`src/rtl/layer_result_collector_pkg.sv`:
```
// Shared definitions for the neural layer stages: state encoding, width helper
// and the saturating requantizer used when narrowing results for the next layer.
package nn_pkg;

  localparam logic [1:0] ST_IDLE     = 2'd0;
  localparam logic [1:0] ST_COLLECT  = 2'd1;
  localparam logic [1:0] ST_FINALIZE = 2'd2;

  typedef struct packed {
    logic               sat;
    logic signed [63:0] value;
  } requant_t;

  function automatic int acc_width(input int data_width);
    return 2 * data_width;
  endfunction

  // Arithmetic shift, then clamp into a signed data_width range; sat marks a clamp.
  function automatic requant_t sat_requant(input logic signed [63:0] value,
                                           input int shift,
                                           input int data_width);
    requant_t           r;
    logic signed [63:0] s;
    logic signed [63:0] max_v;
    logic signed [63:0] min_v;
    s     = value >>> shift;
    max_v = (64'sd1 <<< (data_width - 1)) - 64'sd1;
    min_v = -(64'sd1 <<< (data_width - 1));
    r.sat   = 1'b0;
    r.value = s;
    if (s > max_v) begin
      r.sat   = 1'b1;
      r.value = max_v;
    end else if (s < min_v) begin
      r.sat   = 1'b1;
      r.value = min_v;
    end
    return r;
  endfunction

endpackage

```
`src/rtl/layer_result_collector_buffer.sv`:
```
// M-entry activation RAM: one write port, one registered read port.
// A same-address read and write in one cycle returns the old contents.
module result_buffer #(
  parameter  int M          = 3,
  parameter  int DATA_WIDTH = 8,
  localparam int AW         = $clog2(M)
) (
  input  logic                         clk,
  input  logic                         rst,
  input  logic                         wr_en,
  input  logic [AW-1:0]                wr_addr,
  input  logic signed [DATA_WIDTH-1:0] wr_data,
  input  logic [AW-1:0]                rd_addr,
  output logic signed [DATA_WIDTH-1:0] rd_data
);

  logic signed [DATA_WIDTH-1:0] mem [M];
  logic signed [DATA_WIDTH-1:0] rd_data_d;
  logic signed [DATA_WIDTH-1:0] rd_data_q;

  always_ff @(posedge clk) begin
    if (wr_en) mem[wr_addr] <= wr_data;
  end

  // Addresses beyond the last entry read as zero.
  always_comb begin
    rd_data_d = '0;
    if ({1'b0, rd_addr} < (AW + 1)'(M)) rd_data_d = mem[rd_addr];
  end

  always_ff @(posedge clk) begin
    if (rst) rd_data_q <= '0;
    else     rd_data_q <= rd_data_d;
  end

  assign rd_data = rd_data_q;

endmodule

```
`src/rtl/layer_result_collector.sv`:
```
// Gathers M activated results from the upstream layer, requantizes them into a
// readable buffer, tracks the argmax and pulses done when the batch is complete.
module layer_result_collector
  import nn_pkg::*;
#(
  parameter  int M          = 3,
  parameter  int DATA_WIDTH = 8,
  parameter  int SHIFT      = 0,
  localparam int AW         = $clog2(M)
) (
  input  logic                           clk,
  input  logic                           rst,
  input  logic                           start,
  input  logic signed [2*DATA_WIDTH-1:0] in_result,
  input  logic                           in_valid,
  input  logic [AW-1:0]                  rd_addr,
  output logic signed [DATA_WIDTH-1:0]   rd_data,
  output logic [AW-1:0]                  argmax_idx,
  output logic signed [2*DATA_WIDTH-1:0] argmax_val,
  output logic [AW:0]                    count,
  output logic                           sat_flag,
  output logic                           busy,
  output logic                           done
);

  localparam int ACC_WIDTH = acc_width(DATA_WIDTH);
  localparam int CW        = AW + 1;

  logic [1:0]                  state_q, state_d;
  logic [CW-1:0]               count_q, count_d;
  logic [AW-1:0]               argmax_idx_q, argmax_idx_d;
  logic signed [ACC_WIDTH-1:0] argmax_val_q, argmax_val_d;
  logic                        sat_q, sat_d;
  logic                        accept;
  logic                        last;
  requant_t                    rq;
  logic signed [DATA_WIDTH-1:0] wr_data;

  // Start always wins over a coincident sample.
  assign accept = !start && (state_q == ST_COLLECT) && in_valid;
  assign last   = (count_q == CW'(M - 1));

  always_comb begin
    rq      = sat_requant(64'(in_result), SHIFT, DATA_WIDTH);
    wr_data = DATA_WIDTH'(rq.value);
  end

  always_ff @(posedge clk) begin
    if (rst) state_q <= ST_IDLE;
    else     state_q <= state_d;
  end

  always_comb begin
    state_d = state_q;
    if (start) begin
      state_d = ST_COLLECT;
    end else begin
      case (state_q)
        ST_COLLECT:  if (in_valid && last) state_d = ST_FINALIZE;
        ST_FINALIZE: state_d = ST_IDLE;
        default:     state_d = state_q;
      endcase
    end
  end

  always_comb begin
    busy = (state_q != ST_IDLE);
    done = (state_q == ST_FINALIZE);
  end

  always_comb begin
    count_d      = count_q;
    argmax_idx_d = argmax_idx_q;
    argmax_val_d = argmax_val_q;
    sat_d        = sat_q;
    if (start) begin
      count_d      = '0;
      argmax_idx_d = '0;
      argmax_val_d = {1'b1, {(ACC_WIDTH - 1){1'b0}}};
      sat_d        = 1'b0;
    end else if (accept) begin
      count_d = count_q + CW'(1);
      sat_d   = sat_q | rq.sat;
      // Strict compare so ties keep the earlier neuron.
      if (count_q == '0 || in_result > argmax_val_q) begin
        argmax_idx_d = count_q[AW-1:0];
        argmax_val_d = in_result;
      end
    end
  end

  always_ff @(posedge clk) begin
    if (rst) begin
      count_q      <= '0;
      argmax_idx_q <= '0;
      argmax_val_q <= '0;
      sat_q        <= 1'b0;
    end else begin
      count_q      <= count_d;
      argmax_idx_q <= argmax_idx_d;
      argmax_val_q <= argmax_val_d;
      sat_q        <= sat_d;
    end
  end

  result_buffer #(
    .M          (M),
    .DATA_WIDTH (DATA_WIDTH)
  ) u_buf (
    .clk     (clk),
    .rst     (rst),
    .wr_en   (accept),
    .wr_addr (count_q[AW-1:0]),
    .wr_data (wr_data),
    .rd_addr (rd_addr),
    .rd_data (rd_data)
  );

  assign argmax_idx = argmax_idx_q;
  assign argmax_val = argmax_val_q;
  assign count      = count_q;
  assign sat_flag   = sat_q;

endmodule

```
`config.mk`:
```
export PLATFORM = ihp-sg13g2
export DESIGN_NAME = layer_result_collector
export DESIGN_NICKNAME = d
export VERILOG_FILES = /design/src/rtl/layer_result_collector_pkg.sv /design/src/rtl/layer_result_collector_buffer.sv /design/src/rtl/layer_result_collector.sv
export SDC_FILE = /design/constraint.sdc
export NUM_CORES = 1
export LEC_CHECK = 0
export BUFFER_PORTS_ARGS = -buffer_cell sg13g2_buf_2
export CORE_ASPECT_RATIO = 0.6
export CORE_UTILIZATION = 40
export CTS_CLUSTER_SIZE = 7
export DETAILED_ROUTE_END_ITERATION = 8
export SKIP_CTS_REPAIR_TIMING = 1
export SLEW_MARGIN = 25
export SYNTH_ARGS = -nofsm -noshare
export SYNTH_HDL_FRONTEND = slang
export SYNTH_HIERARCHICAL = 1
export SYNTH_SLANG_ARGS = --single-unit
```
`constraint.sdc`:
```
create_clock -name clk -period 1.8 [get_ports clk]
set_input_delay 0.45 -clock clk [delete_from_list [all_inputs] [get_ports clk]]
set_output_delay 0.45 -clock clk [all_outputs]
set_load 0.05 [all_outputs]
```
==> results.json, run 1 <==
{
  "drt_wl_total_um": 9600,
  "syn_area_per_cell_um2": 18.5,
  "synth_top_area_cell": "dfrbpq_1",
  "syn2layout_area_growth_pct": 19.6,
  "globalRouteTotalUtil_pct": 5.66,
  "cp-startpoint": "in_result[5]",
  "cts.sinks": 56,
  "crit_slowest_cell": "nor4_1",
  "peakVddDrop_uv": 2550,
  "routed-via-count": 2214,
  "synthTopCellsByArea": "dfrbpq_1, mux2_1, nor2_1",
  "rows": 23,
  "drt_iter0_drc": 49,
  "min_path_type": "reg2reg",
  "start_util_pct": 41.9,
  "drv_fanout": 0,
  "cts_root_buf": "buf_8",
  "clockBufferDepth": 2,
  "status": "complete, no violations",
  "clock.fmax_mhz": 618,
  "ant_nets": 0,
  "syn-instance-count": 296,
  "post-route-min-period_ns": 1.62,
  "cts_buffers": 9,
  "start_kind": "input port",
  "ys_seq_area_share_pct": 50.0,
  "fillCellCount": 778,
  "final_core_util_pct": 50.0,
  "routabilityCongestion": 0.527,
  "ys.warnings.count": 4,
  "routed_via_density": 5.28,
  "grt_pass1_vias": 2368,
  "grt_pass1_wl_um": 15100,
  "drc": 0,
  "antenna_found_initial": 0,
  "worst_pin_slew_ns": 0.355,
  "rr_startpoint": "argmax_val[13]",
  "synth_top_area_share_pct": 50.0,
  "synth_area_um2": 5480,
  "dpl_worst_slack_ns": 0.0349,
  "grt_setup_unrepaired": "no",
  "h-tree-depth": 3,
  "relSlewSlack_pct": 85.8,
  "die_w_um": 186,
  "cts_tree": "done",
  "final_nets": 443,
  "finalCritPeriodShare_pct": 89.9,
  "setup_tns_ns": 0,
  "gr-total-overflow": 0,
  "worst_path_largest_cell_delay_ns": 0.27,
  "endpoint_kind": "flip-flop",
  "power_density_nw_per_um2": 412,
  "critPathKind": "in2reg",
  "path_max_fanout": 8,
  "clkTransAtPathRegs_ns": 0.03,
  "grt_max_degree": 9,
  "ys_ff_latch": 56,
  "dr.pass1.iters": 4,
  "antenna-diode-count": 0,
  "synth_ff_type": "dfrbpq_1",
  "hold_viol": 0,
  "fin_ws_ns": 0.182,
  "maxCapViolations": 0,
  "setup_violations": 0,
  "ys_types": 32,
  "io_pins": 54,
  "fin_hold_ws_ns": 0.297,
  "drv_slew": 0,
  "core_um2": 13100,
  "leakage_nw": 436,
  "hold_start": "sat_flag",
  "n_tap_cell": 0,
  "finClkSkew_ns": 0.00377,
  "routedWlPerCell_um": 22.9,
  "dpl_cell_area_um2": 6340,
  "drive_above_1_share_pct": 16.2,
  "fin_area_um2": 6560,
  "io_buffers": 53,
  "post-dp-hpwl_um": 7820,
  "dieArea_um2": 23400,
  "worstPathRequired_ns": 1.86,
  "clock_latency_ns": 0.18,
  "dieHeight_um": 126,
  "cp.arrival_ns": 1.68,
  "crit_chain": "buf_2 -> nor2b_1 -> nor4_1 -> a21o_1 -> a221oi_1 -> nor2_1 -> buf_1 -> mux2_1"
}
## state kept, by name, summed over array words and instances (netlist names)
| signal | count |
|---|---|
| u_buf/mem | 24 |
| argmax_val | 16 |
| u_buf/rd_data | 8 |
| argmax_idx | 2 |
| sat_flag | 1 |
| count | 3 |
| state_q | 2 |
## layer usage
metal   track usage (%)  wire [um]  up-vias
Metal4                0         44        0
Metal2             11.8       4560      965
Metal1                -          -     1235
Metal3             10.9       5000       14
Metal5                0          0        -
## worst max-delay path: cells and delay by family
family / cells / cell delay (ns)
buf+inv: 2 / 0.32
mux: 1 / 0.21
simple gates: 3 / 0.44
compound gates: 2 / 0.26
## placed cells by master (no fill, tap or decap), drive strengths merged, types with 2 or more instances in the layout
cell type / n
nor3: 4
a21o: 2
xnor2: 5
xor2: 5
inv: 12
o21ai: 7
nand3: 4
nor2b: 11
a21oi: 13
dfrbpq: 56
and2: 24
buf: 80
nand4: 3
nand2: 4
or2: 2
nand3b: 11
nor4: 5
nand2b: 20
nor2: 39
tiehi: 56
a221oi: 4
mux2: 50
## final timing paths
path	end	slack [ns]	cells past startpoint
max reg2reg	argmax_val[5]	0.30	7
min	sat_flag	0.30	2
max	argmax_val[5]	0.18	8
min reg2reg	sat_flag	0.30	2
## logic make-up (layout without fill, tap and decap cells)
group	count (synthesis)	in the layout	share of synthesized area [%]
AOI/OAI and AO/OA	26	26	4.83
muxes	50	50	16.5
xor gates and xnor gates	10	10	2.65
and+or+nand+nor	129	129	21.5
buffers and inverters	23	92	4.23
other	2	56	0.265
DFF	56	56	50.0
## final cells by class
cell class                      instances  area, um^2  share of cell area (%)
Clock buffer                            9         212                    3.24
Sequential cell                        56        2740                    41.8
Inverter                               12        70.8                    1.08
Multi-Input combinational cell        215        2490                    38.0
Timing Repair Buffer                   71         630                    9.60
Tie cell                               56         406                    6.20
## stage by stage
step	instances	total power, mW
after floorplan	350	1.99
after global placement	410	2.06
after detailed placement	410	2.06
after CTS	419	2.72
after global routing	419	2.79
final	419	2.70
## power by group
part	internal, mW	switching, mW	total [mW]
registers	1.78	0.0237	1.81
clock network	0.368	0.284	0.653
logic	0.112	0.129	0.241
total	2.26	0.437	2.70
## cells in the mapped netlist, types with 7 or more instances
cell and count:
mux2_1 50, nand2b_1 20, nand3b_1 11, o21ai_1 7, inv_1 11, dfrbpq_1 56
a21oi_1 13, nor2_1 38, nor2b_1 11, and2_1 24
Note: power is estimated with default switching activity, not from simulation.
==> inputs of run 2 (changes only) <==
--- a/config.mk
+++ b/config.mk
@@ -5,11 +5,13 @@
 export SDC_FILE = /design/constraint.sdc
 export NUM_CORES = 1
 export LEC_CHECK = 0
+export ABC_AREA = 1
 export BUFFER_PORTS_ARGS = -buffer_cell sg13g2_buf_2
 export CORE_ASPECT_RATIO = 0.6
 export CORE_UTILIZATION = 40
 export CTS_CLUSTER_SIZE = 7
 export DETAILED_ROUTE_END_ITERATION = 8
+export PLACE_DENSITY = 0.62
 export SKIP_CTS_REPAIR_TIMING = 1
 export SLEW_MARGIN = 25
 export SYNTH_ARGS = -nofsm -noshare
==> results.json, run 2 <==
{
  "start_kind": "input port",
  "r2r_end": "argmax_val[7]",
  "routedWlPerCell_um": 20.6,
  "peakVddDrop_uv": 4510,
  "timing.critical_path.mode_cell": "nand2_2",
  "cts_root_buf": "buf_8",
  "antenna-diode-count": 0,
  "cp.arrival_ns": 1.62,
  "endpoint_kind": "flip-flop",
  "synth_top_area_cell": "dfrbpq_1",
  "io_pins": 54,
  "finalCritPeriodShare_pct": 86.2,
  "critPathBufInv": 4,
  "synth.cells.most_frequent": "nand2_1, dfrbpq_1, nand3_1",
  "largest_register": "u_buf/mem",
  "clock.fmax_mhz": 645,
  "ant_nets": 0,
  "cts.sinks": 56,
  "leakage_nw": 472,
  "power_density_nw_per_um2": 387,
  "post-dp-hpwl_um": 9880,
  "drive_above_1_share_pct": 21.2,
  "h-tree-depth": 3,
  "ys_ff_latch": 56,
  "final_cell_mix": "nand2_1, dfrbpq_1, tiehi",
  "ys_seq_area_share_pct": 45.6,
  "r2r_setup_slack_ns": 0.34,
  "critPathKind": "in2reg",
  "worst_pin_slew_ns": 0.296,
  "synth_top_area_share_pct": 45.6,
  "hold_path_depth": 2,
  "clock_latency_ns": 0.18,
  "maxCapViolations": 0,
  "n_tap_cell": 0,
  "fin_hold_ws_ns": 0.288,
  "drv_fanout": 0,
  "antenna_found_initial": 0,
  "io_buffers": 53,
  "gr-total-overflow": 0,
  "drc": 0,
  "syn-instance-count": 440,
  "synth_ff_type": "dfrbpq_1",
  "synth_area_um2": 6010,
  "yosysMostFrequentCell": "nand2_1",
  "drt_iter0_drc": 118,
  "start_util_pct": 42.0,
  "crit_slowest_cell": "buf_4",
  "r2r_cells": 18,
  "cts_tree": "done",
  "dieArea_um2": 25100,
  "crit_chain": "buf_2 -> inv_4 -> nor2_1 -> a21oi_1 -> nand3_1 -> nor3_2 -> nand3_1 -> inv_2 -> nand2_2 -> nand2_2 -> nand2_2 -> nand2_2 -> buf_4 -> nand3_1 -> nand2_1 -> nor2_2",
  "ys.warnings.count": 4,
  "syn2layout_area_growth_pct": 18.5,
  "routed-via-count": 2942,
  "rows": 24,
  "routed_via_density": 5.14,
  "post-route-min-period_ns": 1.55,
  "globalRouteTotalUtil_pct": 6.60,
  "synthTopCellsByArea": "dfrbpq_1, nand2_1, nand3_1",
  "path_max_fanout": 8,
  "worstPathRequired_ns": 1.87,
  "die_w_um": 193,
  "hold_start": "u_buf/mem[0][3]",
  "largest_register_ffs": 24,
  "clockBufferDepth": 2,
  "grt_setup_unrepaired": "no",
  "grt_pass1_vias": 3259,
  "hold_viol": 0,
  "setup_violations": 0,
  "relSlewSlack_pct": 88.2,
  "finClkSkew_ns": 0.00526,
  "final_nets": 596,
  "min_to": "u_buf/mem[0][3]",
  "routabilityCongestion": 0.488,
  "final_common_cell": "nand2_1",
  "min_path_type": "reg2reg",
  "power_mw": 2.76,
  "dr.pass1.iters": 4,
  "grt_max_degree": 9,
  "status": "complete, no violations",
  "rr_startpoint": "argmax_val[2]",
  "clkTransAtPathRegs_ns": 0.03,
  "worst_path_largest_cell_delay_ns": 0.15,
  "setup_tns_ns": 0,
  "cp_top_family": "simple AND/OR/NAND/NOR gates",
  "ys_types": 27,
  "dieHeight_um": 130,
  "syn_area_per_cell_um2": 13.7,
  "core_um2": 14300,
  "drv_slew": 0,
  "grt_pass1_wl_um": 19200,
  "drt_wl_total_um": 11800,
  "cts_buffers": 9
}
==> run 2: cell count changes after synthesis, sizes merged, moves of 23 or more <==
cell and delta:
inv +33, and2 -23, nand3 +42, nor2 +29, nand2 +134, mux2 -50
==> run 2: logic make-up (layout without fill, tap and decap cells) <==
logic type | Yosys count | count (layout) | share of synthesized area [%]
AOI/OAI and AO/OA | 27 | 27 | 4.31
xor gates and xnor gates | 1 | 1 | 0.241
buffers and inverters | 60 | 138 | 8.57
DFF | 56 | 56 | 45.6
other | 2 | 56 | 0.241
and+or+nand+nor | 294 | 294 | 41.0
==> run 2: worst reg2reg max path: stages, from the launching register on <==
cell and delay, ns:
dfrbpq_1 0.25, inv_2 0.04, nand2_1 0.05, nand2_2 0.06
nor2_2 0.07, nand3_1 0.09, nand2_1 0.06, nand2_2 0.05
nand2_2 0.04, nand2_2 0.04, nand2_2 0.04, nand2_2 0.05
nand2_2 0.03, nand2_2 0.06, nand2_2 0.08, buf_4 0.15
nand3_1 0.09, nand2_1 0.06, nor2_2 0.04
==> run 2: how the worst max path moves through the flow <==
stage	from	end	slack [ns]	depth (start not counted)
5_1_grt	in_result[5]	argmax_val[15]	0.05	21
2_1_floorplan	in_result[2]	argmax_val[2]	0.27	17
3_5_place_dp	in_result[5]	argmax_val[12]	0.08	20
4_1_cts	in_result[5]	argmax_val[12]	0.27	20
6_report	in_result[13]	argmax_val[7]	0.25	16
3_3_place_gp	in_result[5]	argmax_val[3]	0.1	20
==> run 2: where the power goes <==
group	internal, mW	switching (mW)	total [mW]
clock network	0.368	0.291	0.659
registers	1.79	0.0294	1.82
logic	0.102	0.180	0.282
total	2.26	0.500	2.76
==> run 2: metrics by stage <==
stage | instances | util (%) | setup WS (ns) | instance area [um^2]
after floorplan | 494 | - | 0.270 | 6410
after global placement | 563 | 48.3 | 0.0998 | 6920
after detailed placement | 563 | 48.3 | 0.0770 | 6920
after CTS | 572 | 49.8 | 0.273 | 7130
after global routing | 572 | 49.8 | 0.0473 | 7130
final | 572 | 49.8 | 0.249 | 7130
==> run 2: cell type report <==
type | instances | area, um^2
Clock buffer | 9 | 212
Fill cell | 888 | 7200
Inverter | 45 | 279
Multi-Input combinational cell | 322 | 2740
Sequential cell | 56 | 2740
Tie cell | 56 | 406
Timing Repair Buffer | 84 | 746
==> run 2: metal layers <==
metal   global-route usage (%)  up-vias  wire, um
Metal3                    13.0       43      6290
Metal5                       0        -         0
Metal1                       -     1638         -
Metal2                    13.4     1261      5330
Metal4                       0        0       160
